===== src/rtl/clk_div_pkg.sv =====
// clk_div_pkg: shared types and constants for the clock divider and its ratio meter
package clk_div_pkg;
  typedef enum logic [1:0] {IDLE, ARM, HIGH, LOW} meter_state_t;
  localparam int MIN_RATIO = 2;
  function automatic int arm_window(input int width);
    return 2 ** (width + 1);
  endfunction
endpackage


===== src/rtl/edge_sync.sv =====
// edge_sync: synchronises an asynchronous level and flags its rising and falling edges
module edge_sync #(
  parameter int STAGES = 2
)(
  input  logic clk,
  input  logic rst,
  input  logic d_i,
  output logic rise_o,
  output logic fall_o
);
  logic [STAGES-1:0] sync_q;
  logic              s_d_q;
  always_ff @(posedge clk) begin
    if (rst) begin
      sync_q <= '0;
      s_d_q  <= 1'b0;
    end else begin
      sync_q[0] <= d_i;
      for (int k = 1; k < STAGES; k++) sync_q[k] <= sync_q[k-1];
      s_d_q <= sync_q[STAGES-1];
    end
  end
  assign rise_o = sync_q[STAGES-1] & ~s_d_q;
  assign fall_o = ~sync_q[STAGES-1] & s_d_q;
endmodule


===== src/rtl/clk_ratio_meter.sv =====
// clk_ratio_meter: measures high/low/period of a divided clock in reference cycles,
// with lock detection, expected-ratio mismatch and timeout reporting
module clk_ratio_meter
  import clk_div_pkg::*;
#(
  parameter int WIDTH       = 4,
  parameter int SYNC_STAGES = 2,
  parameter int LOCK_COUNT  = 3
)(
  input  logic             i_clk_ref,
  input  logic             i_rst,
  input  logic             i_meas_en,
  input  logic             i_div_clk,
  input  logic [WIDTH-1:0] i_exp_ratio,
  output logic [WIDTH-1:0] o_ratio,
  output logic [WIDTH-1:0] o_high_cnt,
  output logic [WIDTH-1:0] o_low_cnt,
  output logic             o_valid,
  output logic             o_locked,
  output logic             o_mismatch,
  output logic             o_timeout
);
  localparam int               MW       = $clog2(LOCK_COUNT + 1);
  localparam int               AW       = arm_window(WIDTH);
  localparam logic [WIDTH:0]   LIM      = {1'b1, {WIDTH{1'b0}}};
  localparam logic [WIDTH:0]   ARM_LAST = (WIDTH+1)'(AW - 1);
  localparam logic [WIDTH:0]   MIN_P    = (WIDTH+1)'(MIN_RATIO);
  localparam logic [WIDTH:0]   ONE      = (WIDTH+1)'(1);
  localparam logic [MW-1:0]    LC       = MW'(LOCK_COUNT);
  meter_state_t     state_q, state_d;
  logic [WIDTH:0]   cnt_q, cnt_d, arm_q, arm_d, cnt_inc, hsum;
  logic [WIDTH-1:0] high_q, high_d, ratio_q, ratio_d, hcnt_q, hcnt_d, lcnt_q, lcnt_d;
  logic [MW-1:0]    match_q, match_d, match_nx;
  logic             valid_q, valid_d, locked_q, locked_d, timeout_q, timeout_d;
  logic             have_q, have_d, tmo, rise, fall;
  edge_sync #(.STAGES(SYNC_STAGES)) u_sync (
    .clk    (i_clk_ref),
    .rst    (i_rst),
    .d_i    (i_div_clk),
    .rise_o (rise),
    .fall_o (fall)
  );
  assign cnt_inc  = cnt_q + ONE;
  assign hsum     = {1'b0, high_q} + cnt_q;
  assign match_nx = (have_q && hsum[WIDTH-1:0] == ratio_q) ? (match_q == LC ? LC : match_q + MW'(1)) : MW'(1);
  // Any missing edge lands in tmo, which overrides the per-state next values below
  always_comb begin
    state_d   = state_q;
    cnt_d     = cnt_q;
    arm_d     = arm_q;
    high_d    = high_q;
    ratio_d   = ratio_q;
    hcnt_d    = hcnt_q;
    lcnt_d    = lcnt_q;
    valid_d   = 1'b0;
    locked_d  = locked_q;
    timeout_d = timeout_q;
    match_d   = match_q;
    have_d    = have_q;
    tmo       = 1'b0;
    if (!i_meas_en) begin
      state_d  = IDLE;
      locked_d = 1'b0;
    end else begin
      case (state_q)
        IDLE: begin
          state_d   = ARM;
          timeout_d = 1'b0;
          locked_d  = 1'b0;
          arm_d     = '0;
          match_d   = '0;
          have_d    = 1'b0;
        end
        ARM: begin
          if (rise) begin
            state_d = HIGH;
            cnt_d   = ONE;
          end else if (arm_q == ARM_LAST) tmo = 1'b1;
          else arm_d = arm_q + ONE;
        end
        HIGH: begin
          if (fall) begin
            state_d = LOW;
            high_d  = cnt_q[WIDTH-1:0];
            cnt_d   = ONE;
          end else if (cnt_inc >= LIM) tmo = 1'b1;
          else cnt_d = cnt_inc;
        end
        LOW: begin
          if (rise) begin
            if (hsum >= LIM || hsum < MIN_P) tmo = 1'b1;
            else begin
              state_d  = HIGH;
              cnt_d    = ONE;
              valid_d  = 1'b1;
              ratio_d  = hsum[WIDTH-1:0];
              hcnt_d   = high_q;
              lcnt_d   = cnt_q[WIDTH-1:0];
              match_d  = match_nx;
              have_d   = 1'b1;
              locked_d = (match_nx == LC);
            end
          end else if (hsum + ONE >= LIM) tmo = 1'b1;
          else cnt_d = cnt_inc;
        end
        default: state_d = IDLE;
      endcase
    end
    if (tmo) begin
      state_d   = ARM;
      timeout_d = 1'b1;
      locked_d  = 1'b0;
      arm_d     = '0;
      match_d   = '0;
      have_d    = 1'b0;
    end
  end
  always_ff @(posedge i_clk_ref) begin
    if (i_rst) begin
      state_q   <= IDLE;
      cnt_q     <= '0;
      arm_q     <= '0;
      high_q    <= '0;
      ratio_q   <= '0;
      hcnt_q    <= '0;
      lcnt_q    <= '0;
      valid_q   <= 1'b0;
      locked_q  <= 1'b0;
      timeout_q <= 1'b0;
      match_q   <= '0;
      have_q    <= 1'b0;
    end else begin
      state_q   <= state_d;
      cnt_q     <= cnt_d;
      arm_q     <= arm_d;
      high_q    <= high_d;
      ratio_q   <= ratio_d;
      hcnt_q    <= hcnt_d;
      lcnt_q    <= lcnt_d;
      valid_q   <= valid_d;
      locked_q  <= locked_d;
      timeout_q <= timeout_d;
      match_q   <= match_d;
      have_q    <= have_d;
    end
  end
  assign o_ratio    = ratio_q;
  assign o_high_cnt = hcnt_q;
  assign o_low_cnt  = lcnt_q;
  assign o_valid    = valid_q;
  assign o_locked   = locked_q;
  assign o_timeout  = timeout_q;
  assign o_mismatch = valid_q && i_exp_ratio != '0 && ratio_q != i_exp_ratio;
endmodule


===== config.mk =====
export PLATFORM = ihp-sg13g2
export DESIGN_NAME = clk_ratio_meter
export DESIGN_NICKNAME = d
export VERILOG_FILES = /design/src/rtl/clk_div_pkg.sv /design/src/rtl/edge_sync.sv /design/src/rtl/clk_ratio_meter.sv
export SDC_FILE = /design/constraint.sdc
export NUM_CORES = 1
export LEC_CHECK = 0
export ABC_AREA = 1
export BUFFER_PORTS_ARGS = -buffer_cell sg13g2_buf_2
export CAP_MARGIN = 20
export CELL_PAD_IN_SITES_DETAIL_PLACEMENT = 0
export CELL_PAD_IN_SITES_GLOBAL_PLACEMENT = 1
export CORE_MARGIN = 24
export CORE_UTILIZATION = 41
export CTS_CLUSTER_DIAMETER = 150
export DETAILED_ROUTE_END_ITERATION = 16
export GPL_ROUTABILITY_DRIVEN = 0
export PLACE_DENSITY_LB_ADDON = 0.1
export SLEW_MARGIN = 20
export SYNTH_ARGS = -nofsm -noshare
export SYNTH_HDL_FRONTEND = slang
export SYNTH_HIERARCHICAL = 1
export SYNTH_SLANG_ARGS = --single-unit

===== constraint.sdc =====
create_clock -name i_clk_ref -period 1.8 [get_ports i_clk_ref]
set_clock_uncertainty 0.2 [all_clocks]
set_input_delay 0.18 -clock i_clk_ref [delete_from_list [all_inputs] [get_ports i_clk_ref]]
set_output_delay 0.18 -clock i_clk_ref [all_outputs]
set_load 0.03 [all_outputs]

==> impl_metrics.ini, run 1 <==
[routing]
ant_nets = 0
vias = 1787
wire_per_inst_microns = 18.3
dr.pass1.iters = 4
wl_microns = 6530
drtIter0Drc = 101
drc = 0
via_per_inst = 5.01

[global_route]
grt_overflow_total = 0
grt_pass1_wl_microns = 11000
grt_pass1_vias = 1891
grt_util_all_layers = 0.0458
antenna_found_initial = 0
grt_max_degree = 9

[synth]
ys_warn_count = 4
synth_compound_area_frac = 0.137
synth_cells = 270
synth.mux.area_fraction = 0
synth_commonest_cells = dfrbpq_1 (37), nand2_1 (37), nor2_1 (31)
ys_seq_elements = 37
synth_top_area_share = 0.467
synth_comb_area_leader = simple AND/OR/NAND/NOR gates
synth_area_per_cell_sq_um = 14.4
synth_xor_area_frac = 0.0523
synth_area_leader_cell = dfrbpq_1
ys_seq_area_frac = 0.467
synthSimpleGateAreaFrac = 0.258
synth_area_leaders = dfrbpq_1 (47%), nand2_1 (6.9%), nor2_1 (5.8%), a21oi_1 (5.1%), o21ai_1 (4.9%)
ys_types = 27
ys.flop_type = dfrbpq_1
syn_area_sq_mm = 0.00388

[floorplan]
die-area_sq_mm = 0.0211
start_util = 0.424
ios = 24
rows = 25
core_region_area_sq_mm = 0.00916
taps = 0
die_h_microns = 145
die_w_microns = 145

[sta]
setup_slack_ps = 160
clock.fmax_ghz = 0.610
finalSetupViolations = 0
post-route-period-util = 0.911
tns_ps = 0
rsz0062_at_grt = false
drv_fanout = 0
relSlewSlack = 0.833
timing.hold.ws_ps = 56.7
fin_crit_ps = 1640
tightest_slew_ps = 418
finalHoldViolCount = 0
drv_slew = 0

[finish]
n_fill_cell = 554
finalCoreUtilization = 0.510
drive_above_1_share = 0.202
nets = 364
area_delta_synth_final_pct = 20.2
antenna_cells = 0

[power_and_ir_drop]
finalPower_mw = 1.57
switching_power_mw = 0.241
p_int_mw = 1.33
switching_share = 0.153
p_seq_frac = 0.714
pwr-share-comb = 0.043
cellPowerDensity_mw_per_mm2 = 337
p_leak_nw = 296
irDropWorstVdd_v = 0.00395
p_clk_frac = 0.242

[run]
cap_violations = 0

[worst_setup_path]
endpoint_kind = flip-flop
crit_required_ps = 1710
crit_arrival_ps = 1550
crit_type = reg2reg
cp_max_fo = 8
cp-start-kind = flip-flop

[clock_network]
cts_buffers = 9
path_clk_slew_ps = 40
clock_latency_ps = 230
cts_sinks = 37
cts_root_buf = buf_4
cts_buffer_depth = 2
cts-htree-levels = 3
cts_tree = done

[hold_path]
holdCritPathClass = reg2reg

[placed_design]
port_buffers = 23
place_ws_ps = 80.2
dpl.hpwl_microns = 5080

[status]
status = finished clean
cell usage in the layout, fill, tap and decap left out, drive strengths merged:
| master | n |
|---|---|
| inv | 41 |
| nand2b | 3 |
| a21oi | 30 |
| nor2b | 12 |
| nor4 | 2 |
| tiehi | 37 |
| and2 | 1 |
| buf | 51 |
| nor2 | 36 |
| nand3 | 13 |
| nand2 | 44 |
| xor2 | 6 |
| nor3 | 4 |
| o21ai | 21 |
| nand4 | 3 |
| dfrbpq | 37 |
| a21o | 2 |
| nand3b | 2 |
| dlygate4sd3 | 4 |
| xnor2 | 8 |
stage by stage:
stage          cell area (sq um)  cells
3_5_place_dp                4380    335
5_1_grt                     4670    357
4_1_cts                     4570    350
3_3_place_gp                4380    335
6_report                    4670    357
2_1_floorplan               4140    305
state kept, by name (all words and copies together) (netlist names):
signal	flops
u_sync/s_d_q	1
have_q	1
o_high_cnt	4
o_timeout	1
state_q	2
high_q	4
o_valid	1
o_ratio	4
cnt_q	5
o_low_cnt	4
u_sync/sync_q	2
arm_q	5
o_locked	1
match_q	2
path summary, 6_finish.rpt:
| kind | startpoint | to | slack (ps) | cells past startpoint |
|---|---|---|---|---|
| hold / removal | u_sync/sync_q[0] | u_sync/sync_q[1] | 60 | 2 |
| setup / recovery | cnt_q[1] | o_low_cnt[2] | 160 | 13 |
| hold reg to reg | u_sync/sync_q[0] | u_sync/sync_q[1] | 60 | 2 |
| setup reg to reg | cnt_q[1] | o_low_cnt[2] | 160 | 13 |
logic make-up after synthesis:
family	after synthesis
DFF	37
buffers and inverters	44
AOI/OAI and AO/OA	53
other	2
xor gates and xnor gates	14
and+or+nand+nor	120
critical path, cell delays in order, from the launching register on:
cell	delay (ps)
dfrbpq_2	220
nand2_1	80
inv_1	50
a21oi_2	50
nand2_1	40
nand3_1	130
nand2_2	70
nand2_2	50
nand2_2	50
nand4_1	190
inv_4	100
buf_4	130
buf_1	90
a21oi_1	70
final cells by class:
cell class                 instances  area, sq um  share of cell area
clock buffer                       9          131              0.0280
sequential                        37         1820               0.389
multi-input combinational        187         1770               0.378
clock inverter                     3         16.3             0.00350
inverter                          38          232              0.0497
tie                               37          269              0.0575
timing repair buffer              46          437              0.0937
power groups by stage:
| stage | clock network [mW] | logic (mW) | registers, mW |
|---|---|---|---|
| after CTS | 0.397 | 0.0639 | 1.12 |
| after global placement | 0 | 0.0595 | 1.14 |
| after floorplan | 0 | 0.0430 | 1.14 |
| after detailed placement | 0 | 0.0599 | 1.14 |
| after global routing | 0.436 | 0.0784 | 1.12 |
| final | 0.381 | 0.0682 | 1.12 |
routing by layer:
| layer | GRT usage | vias to the layer above | routed length, microns |
|---|---|---|---|
| Metal1 | - | 1025 | - |
| Metal2 | 0.114 | 754 | 3510 |
| Metal3 | 0.0740 | 8 | 2980 |
| Metal4 | 0 | 0 | 39 |
| Metal5 | 0 | - | 0 |
timing repair:
action,CTS,global route
endpoints found under the hold margin,5,1
endpoints found under the setup margin,0,22
setup buffers,0,6
gates resized for setup,0,10
hold buffers,3,1
Note: power is estimated with default switching activity, not from simulation.
==> run 2, diff against run 1 <==
--- a/config.mk
+++ b/config.mk
@@ -5,13 +5,13 @@
 export SDC_FILE = /design/constraint.sdc
 export NUM_CORES = 1
 export LEC_CHECK = 0
-export ABC_AREA = 1
 export BUFFER_PORTS_ARGS = -buffer_cell sg13g2_buf_2
 export CAP_MARGIN = 20
 export CELL_PAD_IN_SITES_DETAIL_PLACEMENT = 0
 export CELL_PAD_IN_SITES_GLOBAL_PLACEMENT = 1
 export CORE_MARGIN = 24
 export CORE_UTILIZATION = 41
+export CTS_BUF_LIST = sg13g2_buf_8
 export CTS_CLUSTER_DIAMETER = 150
 export DETAILED_ROUTE_END_ITERATION = 16
 export GPL_ROUTABILITY_DRIVEN = 0
==> impl_metrics.ini, run 2 <==
[status]
status = finished clean

[floorplan]
die_w_microns = 149
start_util = 0.421
rows = 26
taps = 0
core_region_area_sq_mm = 0.00991
ios = 24
die_h_microns = 149
die-area_sq_mm = 0.0221

[finish]
area_delta_synth_final_pct = 24.9
n_fill_cell = 589
mostFrequentLayoutCell = tiehi
mostFrequentLayoutCells = tiehi (37), buf_1 (32), dfrbpq_1 (30)
antenna_cells = 0
top_regs = arm_q x5, cnt_q x5
nets = 378
finalCoreUtilization = 0.525
drive_above_1_share = 0.178

[sta]
drv_fanout = 0
drv_slew = 0
relSlewSlack = 0.902
clock.fmax_ghz = 0.572
post-route-period-util = 0.971
finalSetupViolations = 0
finalHoldViolCount = 0
fin_crit_ps = 1750
tightest_slew_ps = 246
timing.hold.ws_ps = 2.90
rsz0062_at_grt = true

[worst_setup_path]
cp_max_fo = 6
crit_arrival_ps = 1580
crit_required_ps = 1630
endpoint_kind = flip-flop
cp_slowest_stage_delay_ps = 190
crit_type = reg2reg
cp-start-kind = flip-flop
critPathSlowestCell = dfrbpq_2
path_cells = xnor2_1 > buf_1 > a221oi_1 > buf_2 > nand3_1 > nand4_1 > nand3b_1 > buf_4 > buf_4 > a21o_1 > a221oi_1

[placed_design]
port_buffers = 23
dpl.hpwl_microns = 5620

[routing]
vias = 2021
drtIter0Drc = 171
via_per_inst = 5.45
wire_per_inst_microns = 20.1
ant_nets = 0
wl_microns = 7460
drc = 0
dr.pass1.iters = 5

[synth]
synth_area_leader_cell = dfrbpq_1
synth_top_area_share = 0.435
synth_area_per_cell_sq_um = 15.5
ys.flop_type = dfrbpq_1
ys_types = 32
ys_warn_count = 4
ys_seq_area_frac = 0.435
synth_commonest_cells = dfrbpq_1 (37), nor2_1 (22), nand2_1 (21)
syn_area_sq_mm = 0.00417
synth.most_common_cell = dfrbpq_1
synth_cells = 269
synth_area_leaders = dfrbpq_1 (43%), mux2_1 (4.8%), a21oi_1 (4.4%), nor2_1 (3.8%), nand2_1 (3.7%)
ys_seq_elements = 37

[global_route]
grt_util_all_layers = 0.0488
antenna_found_initial = 0
grt_pass1_vias = 2103
grt_overflow_total = 0
grt_pass1_wl_microns = 12200
grt_max_degree = 9

[power_and_ir_drop]
irDropWorstVdd_v = 0.0144
cellPowerDensity_mw_per_mm2 = 343
p_leak_nw = 317
finalPower_mw = 1.78

[clock_network]
cts_sinks = 37
cts-htree-levels = 3
clock_latency_ps = 170
path_clk_slew_ps = 30
cts_tree = done
cts_buffer_depth = 2
cts_root_buf = buf_8
cts_buffers = 9

[hold_path]
holdCritPathClass = in2reg

[run]
cap_violations = 0
run 2: worst paths after layout:
check	start	end	slack [ps]	cells after the start
setup / recovery	cnt_q[2]	match_q[1]	50	11
hold reg to reg	u_sync/sync_q[0]	u_sync/sync_q[1]	60	1
hold / removal	i_rst	o_ratio[2]	3	2
setup reg to reg	cnt_q[2]	match_q[1]	50	11
run 2: final cells by class:
cell class	instances	area (sq um)	share of cell area
sequential	37	1830	0.351
multi-input combinational	202	2100	0.404
clock buffer	9	212	0.0408
timing repair buffer	70	709	0.136
inverter	13	70.8	0.0136
clock inverter	3	16.3	0.00314
tie	37	269	0.0516
run 2: critical path, delay by kind of cell, from the launching register on:
family,cells,cell delay [ps]
AOI/OAI and AO/OA,3,390
buffers and inverters,4,440
and+or+nand+nor,3,250
DFF,1,190
xor gates and xnor gates,1,130
run 2: power by group:
part,switching [mW],internal (mW)
clock,0.227,0.371
sequential,0.00323,1.12
combinational,0.0379,0.0229
run 2: through the flow:
step           TNS [ps]  instance area (sq um)  setup slack, ps  std cells
6_report              0                   5200             52.5        371
5_1_grt            -727                   5200            -48.9        371
4_1_cts               0                   4970             15.5        360
3_5_place_dp       -200                   4700            -45.5        345
3_3_place_gp          0                   4700             5.42        345
2_1_floorplan         0                   4420             52.0        304
run 2: cells by family after synthesis:
kind of cell	count (synthesis)	share of synthesized area
and+or+nand+nor	122	0.263
muxes	11	0.0479
other	2	0.00348
DFF	37	0.435
AOI/OAI and AO/OA	53	0.131
buffers and inverters	28	0.0640
xor gates and xnor gates	16	0.0557
run 2: routing by layer:
layer / vias to the layer above / track usage / routed length [microns]
Metal2: 880 / 0.120 / 3980
Metal5: - / 0 / 0
Metal4: 0 / 0 / 85
Metal3: 28 / 0.0797 / 3400
Metal1: 1113 / - / -
run 2: timing repair:
| item | in CTS | in global routing |
|---|---|---|
| hold buffers | 1 | 0 |
| endpoints found under the hold margin | 1 | 0 |
| resized for setup | 2 | 28 |
| endpoints found under the setup margin | 13 | 29 |
| pin swaps | 4 | 16 |
| setup buffers | 2 | 11 |
==> run 3, diff against run 2 <==
--- a/config.mk
+++ b/config.mk
@@ -10,9 +10,8 @@
 export CELL_PAD_IN_SITES_DETAIL_PLACEMENT = 0
 export CELL_PAD_IN_SITES_GLOBAL_PLACEMENT = 1
 export CORE_MARGIN = 24
-export CORE_UTILIZATION = 41
+export CORE_UTILIZATION = 48
 export CTS_BUF_LIST = sg13g2_buf_8
-export CTS_CLUSTER_DIAMETER = 150
 export DETAILED_ROUTE_END_ITERATION = 16
 export GPL_ROUTABILITY_DRIVEN = 0
 export PLACE_DENSITY_LB_ADDON = 0.1
==> impl_metrics.ini, run 3 (synthesized netlist as in run 2, its figures left out) <==
[routing]
drc = 0
wl_metal2_microns = 4110
route.metal4.wl_microns = 180
wire_per_inst_microns = 20.3
wl_microns = 7640
via_per_inst = 5.46
wl_metal3_microns = 3350
dr.pass1.iters = 4
top_layer_used = Metal4
vias = 2060
drtIter0Drc = 128
ant_nets = 0

[sta]
timing.hold.ws_ps = 48.6
finalHoldViolCount = 0
clock.fmax_ghz = 0.565
rsz0062_at_grt = true
setup_slack_ps = 30.1
drv_slew = 0
relSlewSlack = 0.890
finalSetupViolations = 0
fin_crit_ps = 1770
tns_ps = 0
post-route-period-util = 0.983
drv_fanout = 0
tightest_slew_ps = 275

[finish]
antenna_cells = 0
design_area_sq_mm = 0.00523
instances_no_fill = 377
area_delta_synth_final_pct = 25.4
mostFrequentLayoutCells = tiehi (37), buf_2 (35), buf_1 (34)
drive_above_1_share = 0.196
mostFrequentLayoutCell = tiehi
top_regs = arm_q x5, cnt_q x5
nets = 384
finalCoreUtilization = 0.619
n_fill_cell = 468

[worst_setup_path]
cp_slowest_stage_delay_ps = 190
crit_required_ps = 1660
crit_top_cell = buf_1
cp-start-kind = flip-flop
crit_arrival_ps = 1630
path_cells = xnor2_1 > buf_1 > a221oi_1 > buf_2 > o21ai_1 > nand4_1 > nand3b_1 > buf_4 > buf_1 > buf_8 > mux2_1 > nor2b_1
endpoint_kind = flip-flop
cp_max_fo = 8
crit_type = reg2reg
critPathSlowestCell = dfrbpq_2

[floorplan]
die_w_microns = 141
die_h_microns = 141
taps = 0
rows = 24
die-area_sq_mm = 0.0199
start_util = 0.493
ios = 24
core_region_area_sq_mm = 0.00845

[clock_network]
cts_buffers = 9
clock_latency_ps = 170
cts-htree-levels = 3
cts_root_buf = buf_8
cts_tree = done
cts_sinks = 37
path_clk_slew_ps = 30
cts_buffer_depth = 2

[global_route]
grt_overflow_total = 0
grt_util_all_layers = 0.0553
grt_max_degree = 9
grt_pass1_wl_microns = 12400
antenna_found_initial = 0
grt_pass1_vias = 2115

[placed_design]
placed_area_sq_mm = 0.00471
dpl.hpwl_microns = 5750
placed_cells = 349
place_ws_ps = -52.2
port_buffers = 23

[power_and_ir_drop]
irDropWorstVdd_v = 0.00304
finalPower_mw = 1.78
cellPowerDensity_mw_per_mm2 = 341
p_leak_nw = 224

[status]
status = finished clean

[hold_path]
holdCritPathClass = in2reg

[run]
cap_violations = 0
[run 3: final timing paths]
check / start / to / slack, ps / depth (start not counted)
worst min-delay path: i_meas_en / state_q[0] / 50 / 3
worst max-delay path: cnt_q[2] / o_high_cnt[2] / 30 / 12
worst min register to register: u_sync/sync_q[0] / u_sync/sync_q[1] / 60 / 1
worst max register to register: cnt_q[2] / o_high_cnt[2] / 30 / 12
[run 3: power by group]
part           total, mW  internal [mW]  switching (mW)
registers           1.13           1.12         0.00326
logic             0.0667         0.0266          0.0400
clock network      0.588          0.371           0.217
total               1.78           1.52           0.260
[run 3: layout make-up]
class | instances | area, sq um | share of cell area
tie | 37 | 269 | 0.0514
inverter | 13 | 70.8 | 0.0135
sequential | 37 | 1830 | 0.349
multi-input combinational | 202 | 2140 | 0.409
timing repair buffer | 76 | 697 | 0.133
clock buffer | 9 | 212 | 0.0406
clock inverter | 3 | 16.3 | 0.00313
[run 3: repair_timing]
action                                  in CTS  in global routing
endpoints found under the hold margin        2                  0
endpoints found under the setup margin      10                 29
hold buffers                                 2                  0
resized for setup                            6                 25
pin swaps                                    3                 17
setup buffers                                1                 13
[run 3: routing by layer]
layer   global-route usage  vias to the layer above
Metal5                   0                        -
Metal4             0.00141                        0
Metal3              0.0899                       42
Metal2               0.135                      889
Metal1                   -                     1129
[run 3: worst max-delay path: cells and delay by family, from the launching register on]
kind            cells  cell delay [ps]
xor+xnor            1              150
mux                 1              150
flops               1              190
compound gates      2              160
simple gates        3              300
buf+inv             5              490
